**src/rtl/vram_frame_writer.sv**
```systemverilog
// Streams saturated samples into VRAM, one complete DEPTH-word frame per vsync.
// Short frames are zero-padded, long frames are truncated with a sticky overflow flag.
module vram_frame_writer #(
  parameter int IN_W          = 16,
  parameter int DATA_W        = 10,
  parameter int ADDR_W        = 10,
  parameter int DEPTH         = 1024,
  parameter bit VS_ACTIVE_LOW = 1'b1
) (
  input  logic              clock,
  input  logic              reset_n,
  input  logic              vsync,
  input  logic              in_valid,
  output logic              in_ready,
  input  logic [IN_W-1:0]   in_data,
  input  logic              in_last,
  output logic              vram_we,
  output logic [ADDR_W-1:0] vram_addr,
  output logic [DATA_W-1:0] vram_data,
  output logic              frame_done,
  output logic              overflow,
  output logic [7:0]        frame_count
);

  localparam logic [ADDR_W-1:0] LAST_ADDR = ADDR_W'(DEPTH - 1);
  localparam logic [IN_W-1:0]   SAT_MAX   = IN_W'((1 << DATA_W) - 1);

  typedef enum logic [2:0] {WAIT_VS, FILL, PAD, DROP, DONE} state_t;

  state_t              state_reg, state_next;
  logic [ADDR_W-1:0]   wr_ptr_reg;
  logic                vs_meta_reg, vs_sync_reg, vs_prev_reg;
  logic                frame_start;
  logic                hs;
  logic                at_last;
  logic                wr_en;
  logic                drop_hs;
  logic [DATA_W-1:0]   wr_data;

  // vsync is asynchronous: two flops to settle it, a third to find the edge.
  always_ff @(posedge clock) begin
    if (!reset_n) begin
      vs_meta_reg <= 1'b0;
      vs_sync_reg <= 1'b0;
      vs_prev_reg <= 1'b0;
    end else begin
      vs_meta_reg <= vsync;
      vs_sync_reg <= vs_meta_reg;
      vs_prev_reg <= vs_sync_reg;
    end
  end

  assign frame_start = VS_ACTIVE_LOW ? (vs_prev_reg & ~vs_sync_reg)
                                     : (~vs_prev_reg & vs_sync_reg);
  assign hs      = in_valid & in_ready;
  assign at_last = (wr_ptr_reg == LAST_ADDR);

  always_ff @(posedge clock) begin
    if (!reset_n) state_reg <= WAIT_VS;
    else          state_reg <= state_next;
  end

  always_comb begin
    state_next = state_reg;
    case (state_reg)
      WAIT_VS: if (frame_start) state_next = FILL;
      FILL: begin
        if (hs) begin
          if (in_last)      state_next = at_last ? DONE : PAD;
          else if (at_last) state_next = DROP;
        end
      end
      PAD:     if (at_last) state_next = DONE;
      DROP:    if (hs && in_last) state_next = DONE;
      DONE:    state_next = WAIT_VS;
      default: state_next = WAIT_VS;
    endcase
  end

  // in_ready depends on the state register only, never on in_valid.
  always_comb begin
    in_ready = (state_reg == FILL) || (state_reg == DROP);
    wr_en    = ((state_reg == FILL) && hs) || (state_reg == PAD);
    drop_hs  = (state_reg == DROP) && hs;
    wr_data  = '0;
    if (state_reg == FILL)
      wr_data = (in_data > SAT_MAX) ? DATA_W'(SAT_MAX) : in_data[DATA_W-1:0];
  end

  always_ff @(posedge clock) begin
    if (!reset_n) begin
      wr_ptr_reg  <= '0;
      vram_we     <= 1'b0;
      vram_addr   <= '0;
      vram_data   <= '0;
      frame_done  <= 1'b0;
      overflow    <= 1'b0;
      frame_count <= '0;
    end else begin
      vram_we    <= wr_en;
      frame_done <= (state_reg == DONE);
      if (wr_en) begin
        vram_addr <= wr_ptr_reg;
        vram_data <= wr_data;
      end
      if ((state_reg == WAIT_VS) && frame_start) wr_ptr_reg <= '0;
      else if (wr_en)                          wr_ptr_reg <= wr_ptr_reg + ADDR_W'(1);
      if (state_reg == DONE) frame_count <= frame_count + 8'd1;
      if (drop_hs)           overflow    <= 1'b1;
    end
  end

endmodule
```
**config.mk**
```make
export PLATFORM = ihp-sg13g2
export DESIGN_NAME = vram_frame_writer
export DESIGN_NICKNAME = d
export VERILOG_FILES = /design/src/rtl/vram_frame_writer.sv
export SDC_FILE = /design/constraint.sdc
export NUM_CORES = 1
export LEC_CHECK = 0
export BUFFER_PORTS_ARGS = -buffer_cell sg13g2_buf_2
export CORE_MARGIN = 24
export CORE_UTILIZATION = 46
export CTS_CLUSTER_SIZE = 8
export DETAILED_ROUTE_END_ITERATION = 8
export PLACE_DENSITY = 0.73
export RECOVER_POWER = 100
export SETUP_SLACK_MARGIN = 0.3
export SKIP_CTS_REPAIR_TIMING = 1
export SLEW_MARGIN = 20
export SYNTH_ARGS = -nofsm -noshare
export SYNTH_HDL_FRONTEND = slang
export SYNTH_SLANG_ARGS = --single-unit
```
**constraint.sdc**
```tcl
create_clock -name clock -period 1.2 [get_ports clock]
set_clock_uncertainty 0.1 [all_clocks]
set_input_delay 0.12 -clock clock [delete_from_list [all_inputs] [get_ports clock]]
set_output_delay 0.12 -clock clock [all_outputs]
set_load 0.02 [all_outputs]
```
-- Word level (Yosys, flattened, before mapping)
Index checks and enable logic that the tools add are counted.
- register bits: 47
- output and inout bits: 32
- add/sub/neg operators: 2
- order comparisons: 1
- equality and inequality tests: 10
- mux-type cells: 10
- bitwise logic cells: 4
- reduce and logical (&&, ||, !) cells: 9
- operators by type and width (kind ; number):
    $mux W3 ; 7
    $mux W10 ; 2
    $gt A16 B10 Y1 const B ; 1
    $pmux W3 S4 ; 1
    $add A10 B1 Y10 const B ; 1
    $eq A10 B10 Y1 const B ; 1
    $add A8 B1 Y8 const B ; 1
    $ne A2 B2 Y1 const B ; 4
    $eq A3 B2 Y1 const B ; 2
    $reduce_and A5 Y1 ; 1
    $logic_and A1 B1 Y1 ; 4
    $eq A3 B1 Y1 const B ; 1
    $eq A3 B3 Y1 const B ; 1
    $logic_not A3 Y1 ; 1
    $ne A3 B3 Y1 const B ; 1
    $and A1 B1 Y1 ; 2
    $logic_or A1 B1 Y1 ; 2
    $not A1 Y1 ; 2
    $reduce_or A2 Y1 ; 1

-- Depth between registers and ports, before layout
Gate-level depths: netlist of the first run.
- depth after elaboration: 6
- depth in mapped cells: 6

-- Worst setup path before layout of the first run
No wires, ideal clock.
- kind: register to register
- start point: reg state_reg[1]
- end point: reg wr_ptr_reg[5]
- library setup time: 0.122 ns
- data arrival time: 0.957 ns
- data required time: 0.978 ns
- slack: 0.021 ns
- stages on the path, launching flop included: 7
- path buffers: 2
- clock period less this slack: 1.179 ns
- path through: dfrbpq_1 -> nand3b_1 -> a21o_1 -> buf_4 -> buf_4 -> nor3_2 -> mux2_1
- cells in the longest elaborated chain, start to end: 5
- elaborated cells on any way between the ends: 10
- RTL lines (what ; line ; text):
    from (decl) ; 30 ; state_t state_reg, state_next;
    from (signal assigned) ; 60 ; else state_reg <= state_next;
    $eq A3 B1 Y1 / $eq A3 B2 Y1 (equally long branches) ; 82, 83 ;
    $logic_or A1 B1 Y1 ; 82 ; in_ready = (state_reg == FILL) || (state_reg == DROP);
    $and A1 B1 Y1 ; 55 ; assign hs = in_valid & in_ready;
    $logic_and A1 B1 Y1 ; 83 ; wr_en = ((state_reg == FILL) && hs) || (state_reg == PAD);
    $logic_or A1 B1 Y1 ; 83 ;
    to (signal assigned) ; 107 ; else if (wr_en) wr_ptr_reg <= wr_ptr_reg + ADDR_W'(1);
    to (decl) ; 31 ; logic [ADDR_W-1:0] wr_ptr_reg;
Parallel ways exist; a longest one is shown, timed or not.
A chain may end at the register's enable or synchronous reset.

-- Worst setup path in the final report of the first run
- start point: reg state_reg[0]
- end point: reg wr_ptr_reg[6]
The elaborated chain is that of the path after synthesis.

==> impl_metrics.toml, run 1 <==
[route]
drc_errors = 0
drt_iter0_markers = 165
metal2_length_um = 4624
num_vias = 2039
drt-total-wl_um = 8216
metal4_wirelength_um = 131
firstDrtPassIters = 5
avgRoutedWirePerCell_um = 20.54
avgViaCountPerCell = 5.098
wl_metal3_um = 3456
postRouteAntennaNets = 0

[synth]
syn_inst = 240
ys_types = 27
yosys.area.top_type = "dfrbpq_1"
synth_seq_cells = 47
yosysTopAreaCellShare = 0.5673
ys_top_cells_by_area = "dfrbpq_1 57%, nand2_1 6.6%, a21oi_1 6.5%, nor2_1 4.8%, o21ai_1 4.0%"
syn-cell-area_um2 = 4059
ys_warn_count = 1
ys_seq_area_frac = 0.5673
avgSynthCellArea_um2 = 16.91

[outcome]
status = "completed"

[global_route]
use_metal3 = 0.08063
grt_usage = 0.05381
grt_overflow = 0
grt_max_degree = 9
grt_pass1_vias = 1909
grt_use_metal4 = 0
antenna_found_initial = 0
use_metal2 = 0.1417
busiest_layer = "Metal2"
grt_first_pass_wirelength_um = 11790

[die]
die_x_um = 141.9
io_pins = 53
num_tap_cells = 0
dieArea_um2 = 20150
core_um2 = 8491
start_util = 0.4780
die_h_um = 141.9
fp-row-count = 24

[timing]
worstMarginPinSlew_ns = 0.2135
slew_headroom = 0.9148
hold_viol = 0
min_period_ns = 1.135
setup_violations = 0
drv_fanout = 0
rsz0062_at_grt = "true"
max_freq_ghz = 0.8810
final.setup.worst_slack_ns = 0.06492
finalCritPeriodShare = 0.9459
slew_viol_final = 0
hold-worst-slack_ns = 0.01991

[min_path]
hold-path-endpoint = "vram_data[6]$_SDFFE_PN0P_"
hold_path.class = "in -> reg"
min_from = "in_data[6]"
whs_path_depth = 3

[clock_network]
cts_max_level = 3
cts_made_buffers = 9
clock_latency_ns = 0.23
clockBufferDepth = 2
clockRootBuffer = "buf_4"
clk_pin_slew_ns = 0.05
cts_tree = "built"
cts_sinks = 47

[place]
placedInstanceArea_um2 = 5088
gp_congestion = 0.5317
io_buffers = 52
place_hpwl_um = 6019
dpl_worst_slack_ns = 0.05263

[setup_path]
reg2reg_to = "wr_ptr_reg[6]$_SDFFE_PP0P_"
r2r-start = "state_reg[0]$_SDFFE_PN0P_"
slowest_stage = "dfrbpq_2"
path_cells = "buf_8, or3_1, o21ai_1, buf_4, nor2_1, mux2_1"
max_stage_delay_ns = 0.20
r2r_setup_slack_ns = 0.06
critPathKind = "reg -> reg"
worstPathArrival_ns = 1.15
crit_required_ns = 1.22
cp-start-kind = "register"
cp-end-kind = "register"
r2r_cells = 6
path_max_fanout = 8
path_delay_family = "buffers and inverters"
crit_buf_inv = 2

[power_and_ir_drop]
p_leak_uw = 0.1968
finalPower_uw = 2974
power_density_nw_per_um2 = 515.1
irDropWorstVdd_mv = 5.935

[finish]
nNetsFinal = 417
n_fill_cell = 446
finalInstanceArea_um2 = 5773
area_growth_pct = 42.24
diodes = 0
fin_util = 0.6799
drive_gt1_frac = 0.2525

[run]
cap_violations = 0
## cell families after synthesis
family                 after synthesis  share of synthesized area
other                                1                   0.001788
AND/OR/NAND/NOR                    106                     0.2262
buffers and inverters               23                    0.03934
XOR/XNOR                             9                    0.03219
multiplexers                         4                    0.01788
AO/OA/AOI/OAI                       50                     0.1153
flip-flops                          47                     0.5673
## synth_stat cells, drive strengths merged
cell type	number
nor2	27
nand3b	4
inv	12
and2	4
dfrbpq	47
o21ai	18
nand2	37
tiehi	1
a21oi	30
mux2	4
nor2b	1
xor2	4
or2	2
and3	2
buf	11
or3	3
a21o	1
nand4	4
a221oi	1
nor4	6
xnor2	5
nor3	6
nand3	4
nand2b	6
## layout make-up
type	instances	area (um^2)	share of cell area
clock buffer	14	166.9	0.02891
timing repair buffer	110	1110	0.1923
clock inverter	1	5.443	0.0009428
sequential	47	2326	0.4029
multi-input combinational	169	1756	0.3042
tie	47	341.1	0.05908
inverter	12	67.13	0.01163
## metrics by stage
step | setup TNS (ns) | instances
after floorplan | 0 | 286
after global routing | -0.01970 | 400
final | 0 | 400
after detailed placement | 0 | 361
after global placement | 0 | 361
after CTS | 0 | 376
## metal layers
metal / share of wire / up-vias
Metal5: 0.00061 / -
Metal3: 0.42 / 30
Metal1: - / 1117
Metal4: 0.016 / 2
Metal2: 0.56 / 890
## cells in the final DEF, fill, tap and decap left out, types with 3 or more instances in the layout
cell type | Yosys | final
mux2_1 | 4 | 4
a21oi_2 | 1 | 10
nand3_1 | 4 | 4
nand3b_1 | 4 | 4
nand2_1 | 37 | 20
nor4_1 | 6 | 3
nor3_2 | 3 | 5
xnor2_1 | 5 | 5
nand2b_1 | 6 | 6
inv_1 | 12 | 12
a21oi_1 | 29 | 20
tiehi | 1 | 47
buf_4 | 2 | 13
dlygate4sd3_1 | 0 | 4
and2_1 | 4 | 4
or3_1 | 3 | 3
nand2_2 | 0 | 17
nor4_2 | 0 | 3
nand4_1 | 4 | 4
dfrbpq_2 | 0 | 13
buf_2 | 0 | 25
buf_1 | 9 | 71
o21ai_1 | 18 | 18
dfrbpq_1 | 47 | 34
nor2_1 | 27 | 25
xor2_1 | 4 | 4
buf_8 | 0 | 10
## power breakdown
part,switching (uW),total [uW],internal (uW)
combinational,87.7,166,78.5
clock,346,671,325
sequential,4.95,2140,2130
## worst register-to-register path: cells and delay by family, from the launching register on
kind,cells,stage delay [ns]
buf+inv,2,0.26
flops,1,0.20
simple gates,2,0.19
compound gates,1,0.16
mux,1,0.11
## worst max-delay path by stage
stage	from	end	slack [ns]	cells past startpoint
final	state_reg[0]$_SDFFE_PN0P_	wr_ptr_reg[6]$_SDFFE_PP0P_	0.06	6
after detailed placement	state_reg[0]$_SDFFE_PN0P_	vram_data[3]$_SDFFE_PN0P_	0.05	6
after floorplan	state_reg[1]$_SDFFE_PN0P_	wr_ptr_reg[6]$_SDFFE_PP0P_	0.04	5
after global placement	wr_ptr_reg[1]$_SDFFE_PP0P_	wr_ptr_reg[6]$_SDFFE_PP0P_	0.07	5
after CTS	state_reg[0]$_SDFFE_PN0P_	in_ready	0.02	4
after global routing	state_reg[0]$_SDFFE_PN0P_	wr_ptr_reg[6]$_SDFFE_PP0P_	-0.01	6
Power figures use the tool's default switching activity.
==> run 2, diff against run 1 <==
--- a/config.mk
+++ b/config.mk
@@ -8,9 +8,10 @@
 export BUFFER_PORTS_ARGS = -buffer_cell sg13g2_buf_2
 export CORE_MARGIN = 24
 export CORE_UTILIZATION = 46
+export CTS_BUF_LIST = sg13g2_buf_16
 export CTS_CLUSTER_SIZE = 8
 export DETAILED_ROUTE_END_ITERATION = 8
-export PLACE_DENSITY = 0.73
+export PLACE_DENSITY = 0.7
 export RECOVER_POWER = 100
 export SETUP_SLACK_MARGIN = 0.3
 export SKIP_CTS_REPAIR_TIMING = 1
==> constraint.sdc (replaced) <==
create_clock -name clock -period 1.5 [get_ports clock]
set_clock_uncertainty 0.1 [all_clocks]
set_input_delay 0.15 -clock clock [delete_from_list [all_inputs] [get_ports clock]]
set_output_delay 0.15 -clock clock [all_outputs]
set_load 0.02 [all_outputs]
==> run 2 against run 1 <==
  * Clock power increased by 83%
  * Combinational power is 43% lower
  * Final area down 5.8%
  * Core utilization is 4.0 points lower
  * First-iteration DRC count fell by 24%
  * Worst setup slack better by 0.16 ns
  * Cell count fell by 6.3%
  * Sequential share of layout area is 2.2 points higher
  * Non-clock buffer count fell by 20
  * Wire length fell by 9.5%
  * Critical path type unchanged
==> impl_metrics.toml, run 2 (synthesis results as in run 1) <==
[route]
avgRoutedWirePerCell_um = 19.82
wl_metal3_um = 3376
drt_iter0_markers = 125
metal2_length_um = 3965
drt-total-wl_um = 7433
metal4_wirelength_um = 91
num_vias = 1895
drc_errors = 0
firstDrtPassIters = 4
postRouteAntennaNets = 0
avgViaCountPerCell = 5.053

[finish]
diodes = 0
n_fill_cell = 453
drive_gt1_frac = 0.1093
most-common-layout-cells = "64 x buf_1, 47 x tiehi, 44 x dfrbpq_1"
final_common_cell = "buf_1"
multi_input_area_um2 = 1579
ff_latch_area_um2 = 2308
nNetsFinal = 397
area_growth_pct = 33.97

[die]
die_x_um = 141.9
fp-row-count = 24
dieArea_um2 = 20150
core_um2 = 8491
io_pins = 53
start_util = 0.4780
die_h_um = 141.9
num_tap_cells = 0

[clock_network]
cts_tree = "built"
clockRootBuffer = "buf_16"
cts_sinks = 47
clockBufferDepth = 2
clock_latency_ns = 0.16
cts_made_buffers = 9
cts_max_level = 3
clk_pin_slew_ns = 0.02

[run]
cap_violations = 0

[timing]
setup_violations = 0
hold_viol = 0
drv_fanout = 0
max_freq_ghz = 0.7826
rsz0062_at_grt = "true"
min_period_ns = 1.278
tns_ns = 0
slew_headroom = 0.8669
finalCritPeriodShare = 0.8518
slew_viol_final = 0
worstMarginPinSlew_ns = 0.3336

[power_and_ir_drop]
irDropWorstVdd_mv = 4.375
power_density_nw_per_um2 = 559.8
p_leak_uw = 0.2166
finalPower_uw = 3044

[setup_path]
worstSetupStartpoint = "wr_ptr_reg[2]$_SDFFE_PP0P_"
critPathKind = "reg -> reg"
cp-end-kind = "register"
path_max_fanout = 4
worstPathArrival_ns = 1.22
r2r-start = "wr_ptr_reg[2]$_SDFFE_PP0P_"
cp-start-kind = "register"
crit_required_ns = 1.44

[place]
io_buffers = 52
gp_congestion = 0.5565
place_hpwl_um = 5752

[min_path]
min_from = "vsync"
hold_path.class = "in -> reg"

[global_route]
grt_pass1_vias = 1929
antenna_found_initial = 0
grt_usage = 0.05148
grt_max_degree = 9
grt_overflow = 0
grt_first_pass_wirelength_um = 11510

[outcome]
status = "completed"
==> run 2: worst max-delay path, stage by stage (launching register included) <==
cell and delay, ns:
dfrbpq_1 0.20, nand4_1 0.20, buf_1 0.16, or2_2 0.18, nor3_1 0.13, mux2_1 0.19
==> run 2: cell type report <==
| class | instances | area share |
|---|---|---|
| Clock inverter | 1 | 0.001001 |
| Sequential cell | 47 | 0.4244 |
| Inverter | 12 | 0.01201 |
| Timing Repair Buffer | 90 | 0.1345 |
| Multi-Input combinational cell | 169 | 0.2903 |
| Tie cell | 47 | 0.06273 |
| Clock buffer | 9 | 0.07508 |
==> run 2: stage by stage <==
stage	area, um^2	hold WS [ns]	util	instances	worst slack (ns)
2_1_floorplan	4393	0.1365	-	286	0.3212
3_3_place_gp	4912	0.1510	0.5784	346	0.2096
3_5_place_dp	4912	0.1607	0.5784	346	0.1964
4_1_cts	5325	0.03568	0.6271	356	0.1564
5_1_grt	5438	0.04137	0.6404	375	0.1413
6_report	5438	0.04504	0.6404	375	0.2222
==> run 2: worst paths after layout <==
check                                                   to  slack (ns)  depth (start not counted)
worst max-delay path            wr_ptr_reg[9]$_SDFFE_PP0P_        0.22                          5
worst min-delay path                vs_meta_reg$_SDFF_PN0_        0.05                          2
worst max register to register  wr_ptr_reg[9]$_SDFFE_PP0P_        0.22                          5
worst min register to register      vs_sync_reg$_SDFF_PN0_        0.16                          1
==> run 2: layer usage <==
metal	share of wire	vias up	global-route usage
Metal2	0.53	803	0.1274
Metal4	0.012	0	0
Metal3	0.45	24	0.08330
Metal1	-	1068	-
Metal5	0	-	0
==> run 2: report_power, final <==
| group | switching (uW) | internal, uW | total [uW] |
|---|---|---|---|
| logic | 58.1 | 35.7 | 93.8 |
| clock network | 360 | 872 | 1230 |
| registers | 3.83 | 1710 | 1720 |
| total | 421 | 2620 | 3040 |
==> run 3, diff against run 2 <==
--- a/config.mk
+++ b/config.mk
@@ -5,17 +5,19 @@
 export SDC_FILE = /design/constraint.sdc
 export NUM_CORES = 1
 export LEC_CHECK = 0
+export ABC_AREA = 1
 export BUFFER_PORTS_ARGS = -buffer_cell sg13g2_buf_2
+export CELL_PAD_IN_SITES_DETAIL_PLACEMENT = 1
+export CELL_PAD_IN_SITES_GLOBAL_PLACEMENT = 2
 export CORE_MARGIN = 24
-export CORE_UTILIZATION = 46
+export CORE_UTILIZATION = 37
 export CTS_BUF_LIST = sg13g2_buf_16
 export CTS_CLUSTER_SIZE = 8
 export DETAILED_ROUTE_END_ITERATION = 8
-export PLACE_DENSITY = 0.7
+export PLACE_DENSITY = 0.86
 export RECOVER_POWER = 100
 export SETUP_SLACK_MARGIN = 0.3
 export SKIP_CTS_REPAIR_TIMING = 1
-export SLEW_MARGIN = 20
 export SYNTH_ARGS = -nofsm -noshare
 export SYNTH_HDL_FRONTEND = slang
 export SYNTH_SLANG_ARGS = --single-unit
==> run 3 against run 2 <==
  * Combinational power increased to 9.1 times the previous value
  * Cell count increased by 1.6%
  * Area after synthesis decreased by 2.1%
  * Highest routed layer unchanged
  * Critical endpoint is now vram_data[5]$_SDFFE_PN0P_
  * Synthesized cell count increased by 5.4%
  * Fmax increased by 1.7%
  * Clock-buffer cell count unchanged
  * Total power increased by 39%
  * Largest cell class unchanged
  * Largest power group unchanged
==> impl_metrics.toml, run 3 <==
[finish]
area_growth_pct = 35.40
final_common_cell = "buf_1"
nNetsFinal = 403
diodes = 0
drive_gt1_frac = 0.1522
most-common-layout-cells = "56 x buf_1, 47 x tiehi, 43 x dfrbpq_1"
finalInstanceArea_um2 = 5378

[route]
avgViaCountPerCell = 5.087
firstDrtPassIters = 4
num_vias = 1938
avgRoutedWirePerCell_um = 22.05
postRouteAntennaNets = 0
drt_iter0_markers = 110
drc_errors = 0
drt-total-wl_um = 8402

[power_and_ir_drop]
internal-power_uw = 3228
power.switching_uw = 990.4
pwr-share-comb = 0.202
p_leak_uw = 0.2890
power_switching_share = 0.2347
irDropWorstVdd_mv = 7.369
power_density_nw_per_um2 = 784.5
clkPwrFrac = 0.296
pwr-share-seq = 0.503

[clock_network]
clk_pin_slew_ns = 0.02
clock_latency_ns = 0.16
cts_tree = "built"
cts_made_buffers = 9
clockBufferDepth = 2
cts_sinks = 47
cts_max_level = 3
clockRootBuffer = "buf_16"

[die]
die_h_um = 151.6
die_x_um = 151.6
start_util = 0.3916
dieArea_um2 = 22980
num_tap_cells = 0
fp-row-count = 26
io_pins = 53
core_um2 = 10140

[timing]
max_freq_ghz = 0.7957
slew_headroom = 0.9111
setup_violations = 0
rsz0062_at_grt = "true"
hold_viol = 0
finalCritPeriodShare = 0.8378
drv_fanout = 0
tns_ns = 0
slew_viol_final = 0
final.setup.worst_slack_ns = 0.2432
worstMarginPinSlew_ns = 0.2228
min_period_ns = 1.257

[place]
dpl_worst_slack_ns = 0.07190
gp_congestion = 0.5232
placedInstanceArea_um2 = 4828
io_buffers = 52
place_hpwl_um = 6462

[global_route]
grt_pass1_vias = 2051
grt_max_degree = 9
grt_overflow = 0
grt_first_pass_wirelength_um = 12830
antenna_found_initial = 0
grt_usage = 0.04970

[setup_path]
slowest_stage = "dfrbpq_2"
path_cells = "inv_4, nor2_1, nand2_2, nor2b_2, nor2b_2, buf_1, buf_8, buf_16, nand2_1, a21oi_1"
crit_required_ns = 1.44
worstPathArrival_ns = 1.20
max_stage_delay_ns = 0.20
cp-end-kind = "register"
critPathKind = "reg -> reg"
cp-start-kind = "register"
crit_top_cell = "nor2b_2"
path_max_fanout = 8

[synth]
avgSynthCellArea_um2 = 15.70
synth_flop_cell = "dfrbpq_1"
ys_types = 23
yosys.area.top_type = "dfrbpq_1"
ys_seq_area_frac = 0.5797
ys_top_cells_by_area = "dfrbpq_1 58%, nand2_1 6.9%, a21oi_1 6.2%, nor2_1 5.7%, o21ai_1 4.8%"
ys_warn_count = 1
synthTopCellsByCount = "47 x dfrbpq_1, 38 x nand2_1, 34 x inv_1"
synth_seq_cells = 47
syn-cell-area_um2 = 3972
synth_most_common_cell = "dfrbpq_1"
syn_inst = 253
yosysTopAreaCellShare = 0.5797

[run]
cap_violations = 0

[min_path]
hold_path.class = "in -> reg"

[outcome]
status = "completed"
==> run 3: cell types whose count changed after synthesis, sizes merged, moves of 4 or more <==
cell,before,now
and2,4,0
nor2b,1,5
mux2,4,0
nand3b,4,0
nand2,37,41
xnor2,5,1
nand2b,6,0
nor2,27,32
nor3,6,21
xor2,4,0
inv,12,36
==> run 3: metal layers <==
| layer | up-vias | routed length, um | global-route usage |
|---|---|---|---|
| Metal2 | 846 | 4432 | 0.1211 |
| Metal3 | 24 | 3866 | 0.08182 |
| Metal1 | 1068 | - | - |
| Metal5 | - | 0 | 0 |
| Metal4 | 0 | 103 | 0 |
==> run 3: worst max-delay path: cells and delay by family (launching register included) <==
| family | cells | cell delay, ns |
|---|---|---|
| simple gates | 5 | 0.47 |
| compound gates | 1 | 0.06 |
| flops | 1 | 0.20 |
| buf+inv | 4 | 0.32 |
==> run 3: cell type report <==
| class | instances | area (um^2) |
|---|---|---|
| tie | 47 | 341.1 |
| clock inverter | 1 | 5.443 |
| fill | 716 | 4765 |
| timing repair buffer | 80 | 680.4 |
| inverter | 36 | 208.7 |
| multi-input combinational | 161 | 1424 |
| clock buffer | 9 | 408.2 |
| sequential | 47 | 2310 |
==> run 3: final timing paths <==
kind	start	to	slack, ns	depth (start not counted)
max	state_reg[0]$_SDFFE_PN0P_	vram_data[5]$_SDFFE_PN0P_	0.24	10
min	vsync	vs_meta_reg$_SDFF_PN0_	0.04	3
max reg2reg	state_reg[0]$_SDFFE_PN0P_	vram_data[5]$_SDFFE_PN0P_	0.24	10
min reg2reg	vs_meta_reg$_SDFF_PN0_	vs_sync_reg$_SDFF_PN0_	0.16	2
==> run 3: kinds of logic (layout without fill, tap and decap cells) <==
| family | after synthesis | after routing | synth area share |
|---|---|---|---|
| AOI/OAI and AO/OA | 49 | 49 | 0.1124 |
| xor gates and xnor gates | 1 | 1 | 0.003655 |
| buffers and inverters | 44 | 126 | 0.07172 |
| DFF | 47 | 47 | 0.5797 |
| other | 1 | 47 | 0.001827 |
| and+or+nand+nor | 111 | 111 | 0.2307 |
==> run 3: power by group through the flow <==
stage | Clock (uW) | Sequential (uW) | Combinational [uW]
2_1_floorplan | 0 | 2210 | 391
3_3_place_gp | 0 | 2120 | 784
3_5_place_dp | 0 | 2120 | 791
4_1_cts | 1280 | 2110 | 796
5_1_grt | 1330 | 2140 | 959
6_report | 1250 | 2120 | 850
==> run 3: metrics by stage <==
stage	util	hold WS, ns	total power (uW)	std cells
5_1_grt	0.5302	0.03060	4428	381
6_report	0.5302	0.03892	4219	381
3_5_place_dp	0.4760	0.1535	2915	358
2_1_floorplan	-	0.1331	2598	299
3_3_place_gp	0.4760	0.1513	2905	358
4_1_cts	0.5168	0.03089	4184	368
